--- src/rtl/adc_seq_pkg.sv ---
// Shared types and constants for the joystick ADC sequencer.
// Holds the FSM state encoding and the two LTC2308 config words.
package adc_seq_pkg;

    typedef enum logic [2:0] {
        IDLE      = 3'd0,
        CONVST    = 3'd1,
        CONV_WAIT = 3'd2,
        SHIFT     = 3'd3,
        PUBLISH   = 3'd4
    } state_t;

    // {S/D, O/S, S1, S0, UNI, SLP}: single-ended, unipolar, O/S picks the channel
    localparam logic [5:0] CFG_CH0  = 6'b100010;
    localparam logic [5:0] CFG_CH1  = 6'b110010;
    localparam int         SAMPLE_W = 12;

    function automatic logic [5:0] cfgFor(input logic ch);
        return ch ? CFG_CH1 : CFG_CH0;
    endfunction

endpackage

--- src/rtl/adc_sck_gen.sv ---
// SPI clock divider for the ADC sequencer: SCK_HALF clocks per half-period,
// strobes on each SCK edge and a done flag on the 12th falling edge.
module adc_sck_gen #(
    parameter int SCK_HALF = 4
) (
    input  logic clk_i,
    input  logic rstN_i,
    input  logic run_i,
    output logic sck_o,
    output logic riseStb_o,
    output logic fallStb_o,
    output logic done_o
);

    localparam logic [15:0] HALF_LAST = 16'(SCK_HALF - 1);

    logic [15:0] halfCnt_q;
    logic        sck_q;
    logic [3:0]  periods_q;
    logic        edgeStb;

    assign edgeStb   = run_i && (halfCnt_q == HALF_LAST);
    assign riseStb_o = edgeStb && !sck_q;
    assign fallStb_o = edgeStb && sck_q;
    assign done_o    = fallStb_o && (periods_q == 4'd11);
    assign sck_o     = sck_q;

    // Dropping run parks the divider so every frame starts with SCK low and a fresh count
    always_ff @(posedge clk_i) begin
        if (!rstN_i || !run_i) begin
            halfCnt_q <= '0;
            sck_q     <= 1'b0;
            periods_q <= '0;
        end else if (halfCnt_q == HALF_LAST) begin
            halfCnt_q <= '0;
            sck_q     <= ~sck_q;
            if (sck_q) begin
                periods_q <= periods_q + 4'd1;
            end
        end else begin
            halfCnt_q <= halfCnt_q + 16'd1;
        end
    end

endmodule

--- src/rtl/adc_joystick_seq.sv ---
// Alternating two-channel LTC2308 sequencer feeding the speed/direction controller.
// Optional feature: define ADC_SEQ_AVG_EN to publish 4-sample averages per channel.
module adc_joystick_seq
    import adc_seq_pkg::*;
#(
    parameter int SCK_HALF      = 4,
    parameter int CONVST_CYCLES = 2,
    parameter int CONV_CYCLES   = 80,
    parameter int GAP_CYCLES    = 16
) (
    input  logic        i_clk,
    input  logic        i_rst_n,
    input  logic        i_enable,
    output logic        o_adc_convst,
    output logic        o_adc_sck,
    output logic        o_adc_sdi,
    input  logic        i_adc_sdo,
    output logic        o_channel,
    output logic [15:0] o_data,
    output logic        o_valid
);

    localparam logic [15:0] CONVST_LAST = 16'(CONVST_CYCLES - 1);
    localparam logic [15:0] CONV_LAST   = 16'(CONV_CYCLES - 1);
    localparam logic [15:0] GAP_LAST    = 16'(GAP_CYCLES - 1);
    localparam bit          NO_GAP      = (GAP_CYCLES == 0);

    state_t              state_q, state_d;
    logic [15:0]         cnt_q, cnt_d;
    logic                nextCh_q, prevCh_q, prevVld_q;
    logic [5:0]          sdiSr_q;
    logic                sdi_q;
    logic [SAMPLE_W-1:0] word_q;
    logic                channel_q, valid_q;
    logic [15:0]         data_q;
    logic [5:0]          cfgNext;
    logic                sck, riseStb, fallStb, shiftDone;

    assign cfgNext = cfgFor(nextCh_q);

    adc_sck_gen #(.SCK_HALF(SCK_HALF)) u_sckGen (
        .clk_i     (i_clk),
        .rstN_i    (i_rst_n),
        .run_i     (state_q == SHIFT),
        .sck_o     (sck),
        .riseStb_o (riseStb),
        .fallStb_o (fallStb),
        .done_o    (shiftDone)
    );

`ifdef ADC_SEQ_AVG_EN
    logic [13:0] acc_q [2];
    logic [1:0]  avgCnt_q [2];
    logic [13:0] accSum;

    // 4 x 12-bit always fits in 14 bits, so the sum never wraps
    assign accSum = acc_q[prevCh_q] + 14'(word_q);
`endif

    always_comb begin
        state_d = state_q;
        cnt_d   = cnt_q;
        unique case (state_q)
            IDLE: begin
                if (NO_GAP || cnt_q >= GAP_LAST) begin
                    if (i_enable) begin
                        state_d = CONVST;
                        cnt_d   = '0;
                    end
                end else begin
                    cnt_d = cnt_q + 16'd1;
                end
            end
            CONVST: begin
                if (cnt_q == CONVST_LAST) begin
                    state_d = CONV_WAIT;
                    cnt_d   = '0;
                end else begin
                    cnt_d = cnt_q + 16'd1;
                end
            end
            CONV_WAIT: begin
                if (cnt_q == CONV_LAST) begin
                    state_d = SHIFT;
                    cnt_d   = '0;
                end else begin
                    cnt_d = cnt_q + 16'd1;
                end
            end
            SHIFT: begin
                if (shiftDone) begin
                    state_d = PUBLISH;
                end
            end
            PUBLISH: begin
                cnt_d   = '0;
                state_d = (NO_GAP && i_enable) ? CONVST : IDLE;
            end
            default: state_d = IDLE;
        endcase
    end

    // The shifted word belongs to the channel addressed one frame earlier (ADC pipeline)
    always_ff @(posedge i_clk) begin
        if (!i_rst_n) begin
            state_q   <= IDLE;
            cnt_q     <= '0;
            nextCh_q  <= 1'b0;
            prevCh_q  <= 1'b0;
            prevVld_q <= 1'b0;
            sdiSr_q   <= '0;
            sdi_q     <= 1'b0;
            word_q    <= '0;
            channel_q <= 1'b0;
            data_q    <= '0;
            valid_q   <= 1'b0;
`ifdef ADC_SEQ_AVG_EN
            for (int i = 0; i < 2; i++) begin
                acc_q[i]    <= '0;
                avgCnt_q[i] <= '0;
            end
`endif
        end else begin
            state_q <= state_d;
            cnt_q   <= cnt_d;
            valid_q <= 1'b0;

            if (state_q == CONV_WAIT && state_d == SHIFT) begin
                sdi_q   <= cfgNext[5];
                sdiSr_q <= {cfgNext[4:0], 1'b0};
            end else if (state_q == SHIFT) begin
                if (fallStb) begin
                    sdi_q   <= sdiSr_q[5];
                    sdiSr_q <= {sdiSr_q[4:0], 1'b0};
                end
            end else begin
                sdi_q <= 1'b0;
            end

            if (riseStb) begin
                word_q <= {word_q[SAMPLE_W-2:0], i_adc_sdo};
            end

            if (state_q == PUBLISH) begin
`ifdef ADC_SEQ_AVG_EN
                if (prevVld_q) begin
                    if (avgCnt_q[prevCh_q] == 2'd3) begin
                        data_q               <= {accSum[13:2], 4'b0000};
                        channel_q            <= prevCh_q;
                        valid_q              <= 1'b1;
                        acc_q[prevCh_q]      <= '0;
                        avgCnt_q[prevCh_q]   <= '0;
                    end else begin
                        acc_q[prevCh_q]      <= accSum;
                        avgCnt_q[prevCh_q]   <= avgCnt_q[prevCh_q] + 2'd1;
                    end
                end
`else
                if (prevVld_q) begin
                    data_q    <= {word_q, 4'b0000};
                    channel_q <= prevCh_q;
                    valid_q   <= 1'b1;
                end
`endif
                prevCh_q  <= nextCh_q;
                prevVld_q <= 1'b1;
                nextCh_q  <= ~nextCh_q;
            end
        end
    end

    assign o_adc_convst = (state_q == CONVST);
    assign o_adc_sck    = sck;
    assign o_adc_sdi    = sdi_q;
    assign o_channel    = channel_q;
    assign o_data       = data_q;
    assign o_valid      = valid_q;

endmodule

--- config.mk ---
export PLATFORM = ihp-sg13g2
export DESIGN_NAME = adc_joystick_seq
export DESIGN_NICKNAME = d
export VERILOG_FILES = /design/src/rtl/adc_seq_pkg.sv /design/src/rtl/adc_sck_gen.sv /design/src/rtl/adc_joystick_seq.sv
export SDC_FILE = /design/constraint.sdc
export NUM_CORES = 1
export LEC_CHECK = 0
export BUFFER_PORTS_ARGS = -buffer_cell sg13g2_buf_2
export CAP_MARGIN = 20
export CORE_MARGIN = 22
export CORE_UTILIZATION = 50
export CTS_CLUSTER_DIAMETER = 60
export CTS_CLUSTER_SIZE = 7
export DETAILED_ROUTE_END_ITERATION = 12
export GPL_ROUTABILITY_DRIVEN = 0
export PLACE_DENSITY_LB_ADDON = 0.15
export SETUP_SLACK_MARGIN = 0.1
export SLEW_MARGIN = 20
export SYNTH_ARGS = -nofsm -noshare
export SYNTH_HDL_FRONTEND = slang
export SYNTH_HIERARCHICAL = 1
export SYNTH_SLANG_ARGS = --single-unit
export TNS_END_PERCENT = 20
--- constraint.sdc ---
create_clock -name i_clk -period 3.55 [get_ports i_clk]
set_clock_uncertainty 0.2 [all_clocks]
set_input_delay 0 -clock i_clk [delete_from_list [all_inputs] [get_ports i_clk]]
set_output_delay 0 -clock i_clk [all_outputs]
set_load 0.05 [all_outputs]
==> results of run 1 <==
[layout by cell type, fill, tap and decap left out, types with 17 or more instances in the layout]
master | synthesis | final
mux2_1 | 18 | 18
nor2_1 | 43 | 43
dfrbpq_1 | 74 | 74
nand3_1 | 18 | 18
buf_1 | 15 | 20
inv_1 | 11 | 17
and2_1 | 25 | 25
a21oi_1 | 29 | 29
buf_2 | 3 | 20
nand2_1 | 36 | 36
o21ai_1 | 18 | 18
nand2b_1 | 19 | 19
tiehi | 2 | 74
[power breakdown]
part / switching, mW / internal (mW) / total, mW
clock network: 0.213 / 0.344 / 0.558
registers: 0.00189 / 1.13 / 1.13
logic: 0.0221 / 0.00717 / 0.0294
[through the flow]
step / setup slack (ns) / cells
after floorplan: 1.83 / 484
after global placement: 1.73 / 501
after detailed placement: 1.64 / 501
after CTS: 1.62 / 527
after global routing: 1.43 / 527
final: 1.65 / 527
[routing by layer]
layer	vias up	share of wire	GRT usage
Metal1	1619	-	-
Metal2	1230	0.54	0.149
Metal3	35	0.43	0.0825
Metal4	2	0.024	0
Metal5	-	0.0034	0
[sequential cells by signal, summed over array words and instances (netlist names), 3 cells and up]
| register | count |
|---|---|
| sdiSr_q | 4 |
| cnt_q | 16 |
| o_data | 12 |
| u_sckGen/periods_q | 4 |
| word_q | 12 |
| u_sckGen/halfCnt_q | 16 |
| state_q | 3 |
[worst register-to-register path, delay by kind of cell, from the launching register on]
family          cells  stage delay [ns]
flops               1             0.23
buf+inv             2             0.34
compound gates      1             0.06
simple gates        5             0.97
[cells by family after synthesis]
| logic type | share of synthesized area |
|---|---|
| other cells | 0.00313 |
| compound gates | 0.0726 |
| xor+xnor | 0.0460 |
| simple gates | 0.270 |
| buf+inv | 0.0399 |
| mux | 0.0470 |
| flops | 0.522 |
[worst paths after layout]
| path | endpoint | slack, ns | depth (start not counted) |
|---|---|---|---|
| min | word_q[0]$_SDFFE_PN0P_ | 0.02 | 4 |
| max reg2reg | word_q[3]$_SDFFE_PN0P_ | 1.65 | 8 |
| min reg2reg | prevVld_q$_SDFFE_PN0P_ | 0.10 | 2 |
| max | word_q[3]$_SDFFE_PN0P_ | 1.65 | 8 |
[layout make-up]
cell class,count,area (um^2)
sequential,74,3630
inverter,11,59.9
clock inverter,6,32.7
clock buffer,17,392
timing repair buffer,43,376
fill,740,5700
multi-input combinational,298,3020
tie,78,566
==> flow_metrics.py, run 1 <==
metrics = {
    "status": {
        "status": "finished with violations",
        "violations": "fanout limit",
    },
    "drt": {
        "via_count": 2886,
        "viasPerCell": 5.48,
        "wire_per_inst_um": 18.9,
        "dr_wl_metal4_um": 234,
        "drc_errors": 0,
        "drt_pre_antenna_iters": 4,
        "drtIter0Drc": 105,
        "ant_nets": 0,
        "wl_metal2_um": 5380,
        "metal3_length_um": 4300,
        "routed_wl_um": 9950,
    },
    "cells_and_area": {
        "final_layout_size_suffix_gt1_frac": 0.0778,
        "antenna_cells_inserted": 0,
        "final_area_um2": 8080,
        "utilization": 0.586,
        "area_growth_pct": 16.2,
        "nets": 527,
    },
    "sta": {
        "worstMarginPinSlew_ns": 0.345,
        "setup-tns-final_ns": 0,
        "whs_ns": 0.0244,
        "fin_crit_sh": 0.535,
        "rsz0062_at_grt": "no",
        "layout_min_cycle_time_ns": 1.90,
        "max_freq_mhz": 526,
        "setup_viol": 0,
        "slew_violations": 0,
        "max_slew_margin": 0.862,
        "hold_viol_final": 0,
        "drv_fanout": 1,
    },
    "floorplan": {
        "die_w_um": 162,
        "initial_utilization": 0.504,
        "fp-row-count": 31,
        "io_pins": 25,
        "core_um2": 13800,
        "num_tap_cells": 0,
        "dieHeight_um": 162,
        "dieArea_um2": 26200,
    },
    "global_routing": {
        "grt.overflow.total": 0,
        "grt_pass1_vias": 2954,
        "grt_start_max_net_pins": 17,
        "antenna_found_initial": 0,
        "grt_first_pass_wirelength_um": 17000,
        "grtUsageTotal": 0.0558,
    },
    "worst_setup_path": {
        "critical_path_peak_fanout": 8,
        "crit_chain": "or4_1, or4_1, or2_1, nor3_1, buf_1, buf_1, nand2b_1, a21oi_1",
        "worstPathArrival_ns": 1.91,
        "critPathSlowestCell": "or4_1",
        "cp_num_buf_inv": 2,
        "startpoint": "u_sckGen/halfCnt_q[4]$_SDFF_PP0_",
        "cp_top_family": "simple AND/OR/NAND/NOR gates",
        "cpPeakStageDelay_ns": 0.29,
        "worstSetupPathType": "reg2reg",
        "crit_path_end_kind": "register",
        "timing.rr.start": "u_sckGen/halfCnt_q[4]$_SDFF_PP0_",
        "cp-start-kind": "register",
        "critPathRequiredTime_ns": 3.56,
    },
    "pwr": {
        "p_leak_nw": 391,
        "power.total_mw": 1.72,
        "power_density_nw_per_um2": 213,
        "peakVddDrop_v": 0.00423,
    },
    "clock_tree": {
        "cts_setup_buffers": 0,
        "cts_tree": "done",
        "cts-resized-gates": 0,
        "h-tree-depth": 4,
        "cts_made_buffers": 17,
        "worstSkewPairLatency_ns": 0.33,
        "cts.path.max_buffers": 2,
        "numClockSinks": 74,
        "clk_pin_slew_worst_paths_ns": 0.03,
        "ctsHoldBuffers": 3,
        "cts_root_buf": "buf_4",
    },
    "synthesis": {
        "seq_area_frac_synth": 0.522,
        "netlist_top_cells_count": "dfrbpq_1, nor2_1, nand2_1",
        "synthMostInstantiatedCell": "dfrbpq_1",
        "synth.ff_latch_count": 74,
        "synth_top_flop_cell": "dfrbpq_1",
        "ys.warnings.count": 4,
        "synth_area_um2": 6950,
        "ys_types": 35,
        "synthTopCellsByArea": "dfrbpq_1, mux2_1, nor2_1",
        "synth_largest_area_cell": "dfrbpq_1",
        "syn_inst": 409,
        "syn_avg_cell_area_um2": 17.0,
        "synth_top_cell_area_share": 0.522,
    },
    "placement": {
        "port_buffers": 20,
        "dp_hpwl_um": 7610,
        "placed_cell_area_um2": 7600,
    },
    "run": {
        "maxCapViolCount": 0,
    },
    "worst_hold_path": {
        "hold_path.class": "in2reg",
        "min_from": "i_adc_sdo",
    },
}
Note: power is estimated with default switching activity, not from simulation.
==> run 2: changes to the inputs <==
==> constraint.sdc (replaced) <==
create_clock -name i_clk -period 1.9 [get_ports i_clk]
set_clock_uncertainty 0.2 [all_clocks]
set_input_delay 0 -clock i_clk [delete_from_list [all_inputs] [get_ports i_clk]]
set_output_delay 0 -clock i_clk [all_outputs]
set_load 0.05 [all_outputs]
==> run 2 against run 1 <==
Net effect: the flow still finishes with violations (fanout limit); cell count grew 1.5%; sequential power up 87%; core utilization grew 0.47 points; register-to-register slack lost 1.5 ns; critical path type unchanged; critical endpoint is now state_q[0]$_SDFF_PN0_.
==> flow_metrics.py, run 2 (synthesis results as in run 1) <==
metrics = {
    "clock_tree": {
        "numClockSinks": 74,
        "worstSkewPairLatency_ns": 0.33,
        "cts_root_buf": "buf_4",
        "h-tree-depth": 4,
        "cts_tree": "done",
        "cts_made_buffers": 17,
        "cts.path.max_buffers": 2,
        "clk_pin_slew_worst_paths_ns": 0.03,
    },
    "placement": {
        "dp_hpwl_um": 7820,
        "placed_cell_area_um2": 7650,
        "port_buffers": 20,
    },
    "status": {
        "violations": "fanout limit",
        "status": "finished with violations",
    },
    "worst_setup_path": {
        "critPathRequiredTime_ns": 1.92,
        "cpMostUsedCell": "or4_1",
        "critPathSlowestCell": "nor4_1",
        "worstSetupPathType": "reg2reg",
        "cp-start-kind": "register",
        "worstPathArrival_ns": 1.73,
        "cpPeakStageDelay_ns": 0.29,
        "cp_top_family": "simple AND/OR/NAND/NOR gates",
        "crit_chain": "or4_1, or4_1, or2_1, nor4_1, nand2b_1, nand4_1, and2_1",
        "cp_num_buf_inv": 0,
        "worst-r2r-setup-slack_ns": 0.19,
        "critical_path_peak_fanout": 6,
        "crit_path_end_kind": "register",
    },
    "sta": {
        "rsz0062_at_grt": "yes",
        "max_slew_margin": 0.867,
        "fin_crit_sh": 0.899,
        "layout_min_cycle_time_ns": 1.71,
        "hold_viol_final": 0,
        "drv_fanout": 1,
        "setup_viol": 0,
        "max_freq_mhz": 586,
        "worstMarginPinSlew_ns": 0.334,
        "setup-tns-final_ns": 0,
        "slew_violations": 0,
    },
    "cells_and_area": {
        "nets": 535,
        "area_growth_pct": 17.2,
        "reg.largest.list": "cnt_q: 16 flops, u_sckGen/halfCnt_q: 16 flops",
        "final_area_um2": 8140,
        "antenna_cells_inserted": 0,
        "layout_common_cells": "dfrbpq_1, tiehi, nor2_1, nand2_1, a21oi_1",
        "final_layout_size_suffix_gt1_frac": 0.0841,
    },
    "global_routing": {
        "gr-usage-metal2": 0.152,
        "antenna_found_initial": 0,
        "grt_first_pass_wirelength_um": 17800,
        "grt_start_max_net_pins": 17,
        "globalRoutemetal4Util": 0.000524,
        "grt.busiest_layer": "Metal2",
        "grtUsagemetal3": 0.0881,
        "grt.overflow.total": 0,
        "grt_pass1_vias": 3056,
        "grtUsageTotal": 0.0582,
    },
    "floorplan": {
        "fp-row-count": 31,
        "die_w_um": 162,
        "dieHeight_um": 162,
        "io_pins": 25,
        "dieArea_um2": 26200,
        "num_tap_cells": 0,
        "initial_utilization": 0.504,
        "core_um2": 13800,
    },
    "worst_hold_path": {
        "hold_path.class": "in2reg",
    },
    "run": {
        "maxCapViolCount": 0,
    },
    "drt": {
        "via_count": 2998,
        "drtIter0Drc": 122,
        "viasPerCell": 5.60,
        "drt_pre_antenna_iters": 4,
        "routed_wl_um": 10600,
        "wire_per_inst_um": 19.8,
        "drc_errors": 0,
        "ant_nets": 0,
    },
    "pwr": {
        "p_leak_nw": 394,
        "peakVddDrop_v": 0.00716,
        "power_density_nw_per_um2": 399,
        "power.total_mw": 3.24,
    },
}
==> run 2: cell count changes in the layout (fill, tap and decap cells not counted) <==
| cell | change |
|---|---|
| buf_1 | +4 |
| buf_2 | +4 |
==> run 2: what timing repair did <==
item	CTS	global route
endpoints found under the setup margin	0	15
setup buffers	0	1
hold buffers	3	0
gates resized for setup	0	3
endpoints found under the hold margin	17	0
==> run 2: through the flow <==
stage	hold WS (ns)	setup WS, ns	std cells	util
2_1_floorplan	-0.0901	0.181	484	-
6_report	0.0337	0.193	535	0.591
4_1_cts	0.0249	0.147	534	0.590
3_5_place_dp	-0.0149	0.155	508	0.555
5_1_grt	0.0203	0.0431	535	0.591
3_3_place_gp	-0.0130	0.180	508	0.555
==> run 2: path summary, 6_finish.rpt <==
kind                                    start                       to  cells after the start
max reg2reg  u_sckGen/halfCnt_q[4]$_SDFF_PP0_    state_q[0]$_SDFF_PN0_                      7
min                                 i_adc_sdo   word_q[0]$_SDFFE_PN0P_                      4
min reg2reg           sdiSr_q[2]$_SDFFE_PN0P_  sdiSr_q[3]$_SDFFE_PN0P_                      2
max          u_sckGen/halfCnt_q[4]$_SDFF_PP0_    state_q[0]$_SDFF_PN0_                      7
==> run 2: where the power goes <==
| part | internal (mW) | switching (mW) |
|---|---|---|
| sequential | 2.11 | 0.00341 |
| clock | 0.643 | 0.431 |
| combinational | 0.0134 | 0.0420 |
==> run 2: per-layer routing <==
metal / part of all wire / wire length [um]
Metal3: 0.43 / 4520
Metal5: 0 / 0
Metal4: 0.022 / 230
Metal2: 0.55 / 5830
==> run 2: worst min-delay path, cell delays in order <==
cell,delay (ns)
dlygate4sd3_1,0.36
buf_2,0.08
nand2_1,0.04
a21oi_1,0.05
==> run 2: area by class of cell <==
cell class                 count  area, um^2
clock buffer                  17         392
clock inverter                 6        32.7
fill                         709        5640
inverter                      11        59.9
multi-input combinational    298        3020
sequential                    74        3630
tie                           78         566
timing repair buffer          51         441
==> run 3: changes to the inputs <==
--- a/config.mk
+++ b/config.mk
@@ -5,6 +5,7 @@
 export SDC_FILE = /design/constraint.sdc
 export NUM_CORES = 1
 export LEC_CHECK = 0
+export ABC_AREA = 1
 export BUFFER_PORTS_ARGS = -buffer_cell sg13g2_buf_2
 export CAP_MARGIN = 20
 export CORE_MARGIN = 22
@@ -12,7 +13,6 @@
 export CTS_CLUSTER_DIAMETER = 60
 export CTS_CLUSTER_SIZE = 7
 export DETAILED_ROUTE_END_ITERATION = 12
-export GPL_ROUTABILITY_DRIVEN = 0
 export PLACE_DENSITY_LB_ADDON = 0.15
 export SETUP_SLACK_MARGIN = 0.1
 export SLEW_MARGIN = 20
==> run 3 against run 2 <==
Net effect: the run still ends with fanout limit unresolved; fmax grew 0.35%; synthesized area down 4.8%; highest routed layer unchanged; critical path type unchanged; setup slack improved by 0.0060 ns.
==> flow_metrics.py, run 3 <==
metrics = {
    "status": {
        "status": "finished with violations",
        "violations": "fanout limit",
    },
    "synthesis": {
        "synthMostInstantiatedCell": "dfrbpq_1",
        "synth.ff_latch_count": 74,
        "syn_avg_cell_area_um2": 15.7,
        "synth_largest_area_cell": "dfrbpq_1",
        "syn_inst": 422,
        "ys.warnings.count": 4,
        "synthTopCellsByArea": "dfrbpq_1, a21oi_1, nand2_1",
        "netlist_top_cells_count": "dfrbpq_1, inv_1, nand2_1",
        "synth_area_um2": 6620,
        "synth_top_flop_cell": "dfrbpq_1",
        "seq_area_frac_synth": 0.548,
        "ys_types": 32,
        "synth_top_cell_area_share": 0.548,
    },
    "worst_setup_path": {
        "critical_path_peak_fanout": 8,
        "cp-start-kind": "register",
        "critPathRequiredTime_ns": 1.91,
        "worstPathArrival_ns": 1.71,
        "crit_path_end_kind": "register",
        "worstSetupPathType": "reg2reg",
    },
    "sta": {
        "max_freq_mhz": 588,
        "whs_ns": 0.0391,
        "worstMarginPinSlew_ns": 0.490,
        "drv_fanout": 1,
        "max_slew_margin": 0.805,
        "rsz0062_at_grt": "yes",
        "slew_violations": 0,
        "layout_min_cycle_time_ns": 1.70,
        "hold_viol_final": 0,
        "fin_crit_sh": 0.895,
        "setup-tns-final_ns": 0,
        "setup_viol": 0,
    },
    "pwr": {
        "pwr-share-comb": 0.020,
        "power_density_nw_per_um2": 412,
        "power_switching_share": 0.143,
        "p_leak_nw": 354,
        "p_sw_mw": 0.463,
        "power.internal_mw": 2.77,
        "clockPowerShare": 0.326,
        "seq_power_share": 0.654,
        "peakVddDrop_v": 0.00382,
    },
    "drt": {
        "drt_pre_antenna_iters": 4,
        "ant_nets": 0,
        "routed_wl_um": 9560,
        "wire_per_inst_um": 17.4,
        "viasPerCell": 5.17,
        "via_count": 2834,
        "drtIter0Drc": 96,
        "drc_errors": 0,
    },
    "placement": {
        "place_congestion": 0.501,
        "dp_hpwl_um": 7340,
        "place_inst": 522,
        "port_buffers": 20,
    },
    "cells_and_area": {
        "final_layout_size_suffix_gt1_frac": 0.130,
        "fillCellCount": 702,
        "multiInputGateArea_um2": 2470,
        "layout_common_cells": "dfrbpq_1, tiehi, inv_1, nand2_1, a21oi_1",
        "antenna_cells_inserted": 0,
        "fin_cells": 548,
        "area_growth_pct": 18.6,
        "reg.largest.list": "cnt_q: 16 flops, u_sckGen/halfCnt_q: 16 flops",
        "regArea_um2": 3630,
        "nets": 548,
    },
    "global_routing": {
        "globalRoutemetal4Util": 0,
        "grtUsageTotal": 0.0550,
        "grtUsagemetal3": 0.0861,
        "grt_first_pass_wirelength_um": 16300,
        "grt.busiest_layer": "Metal2",
        "gr-usage-metal2": 0.140,
        "grt.overflow.total": 0,
        "grt_start_max_net_pins": 17,
        "antenna_found_initial": 0,
        "grt_pass1_vias": 2884,
    },
    "floorplan": {
        "io_pins": 25,
        "initial_utilization": 0.509,
        "core_um2": 13000,
        "num_tap_cells": 0,
        "die_w_um": 159,
        "fp-row-count": 30,
        "dieArea_um2": 25300,
        "dieHeight_um": 159,
    },
    "clock_tree": {
        "cts.path.max_buffers": 2,
        "cts_setup_buffers": 0,
        "numClockSinks": 74,
        "cts_root_buf": "buf_4",
        "worstSkewPairLatency_ns": 0.33,
        "cts_tree": "done",
        "h-tree-depth": 4,
        "clk_pin_slew_worst_paths_ns": 0.03,
        "cts_made_buffers": 17,
    },
    "run": {
        "maxCapViolCount": 0,
    },
    "worst_hold_path": {
        "hold_path.class": "in2reg",
    },
}
==> run 3: worst paths after layout <==
check	start	endpoint	slack, ns	cells past startpoint
max	cnt_q[0]$_SDFFE_PN0P_	cnt_q[15]$_SDFFE_PN0P_	0.20	9
min reg2reg	u_sckGen/halfCnt_q[0]$_SDFF_PP0_	u_sckGen/halfCnt_q[0]$_SDFF_PP0_	0.08	1
min	i_adc_sdo	word_q[0]$_SDFFE_PN0P_	0.04	4
max reg2reg	cnt_q[0]$_SDFFE_PN0P_	cnt_q[15]$_SDFFE_PN0P_	0.20	9
==> run 3: kinds of logic (layout without fill, tap and decap cells) <==
group	Yosys count	after routing	synth area share
xor+xnor	14	14	0.0307
flops	74	74	0.548
other cells	3	78	0.00329
compound gates	88	88	0.125
simple gates	164	164	0.216
buf+inv	79	130	0.0771
==> run 3: routing by layer <==
layer   wire (um)  part of all wire
Metal2       5310              0.56
Metal4        109             0.011
Metal5          0                 0
Metal3       4130              0.43
==> run 3: cell type report <==
type / count / share of cell area
Tie cell: 78 / 0.0721
Clock inverter: 6 / 0.00416
Timing Repair Buffer: 45 / 0.0529
Inverter: 62 / 0.0442
Multi-Input combinational cell: 266 / 0.315
Sequential cell: 74 / 0.462
Clock buffer: 17 / 0.0499
==> run 3: timing repair <==
item                                   in CTS  in global routing
gates resized for setup                     0                  4
setup endpoints to repair                   0                 18
hold buffers                                3                  0
endpoints found under the hold margin      46                  0
==> run 3: power groups by stage <==
stage | combinational [mW] | sequential (mW) | clock, mW
after CTS | 0.0611 | 2.12 | 1.08
after global routing | 0.0732 | 2.12 | 1.15
after floorplan | 0.0489 | 2.14 | 0
after detailed placement | 0.0569 | 2.14 | 0
final | 0.0638 | 2.12 | 1.06
after global placement | 0.0568 | 2.14 | 0
==> run 3: critical path: stages (launching register included) <==
cell and delay [ns]:
dfrbpq_1 0.23, nand2_2 0.11, nor2_2 0.10, inv_2 0.06, nand3_1 0.08, nand2_1 0.06
o21ai_1 0.40, buf_8 0.20, nand2_1 0.07, a21oi_2 0.07
==> run 3: stage by stage <==
step	setup slack [ns]	utilization	power (mW)	instance area [um^2]
2_1_floorplan	0.194	-	2.19	7160
5_1_grt	0.0714	0.603	3.34	7850
3_3_place_gp	0.220	0.566	2.20	7360
3_5_place_dp	0.205	0.566	2.20	7360
4_1_cts	0.199	0.602	3.26	7830
6_report	0.199	0.603	3.24	7850
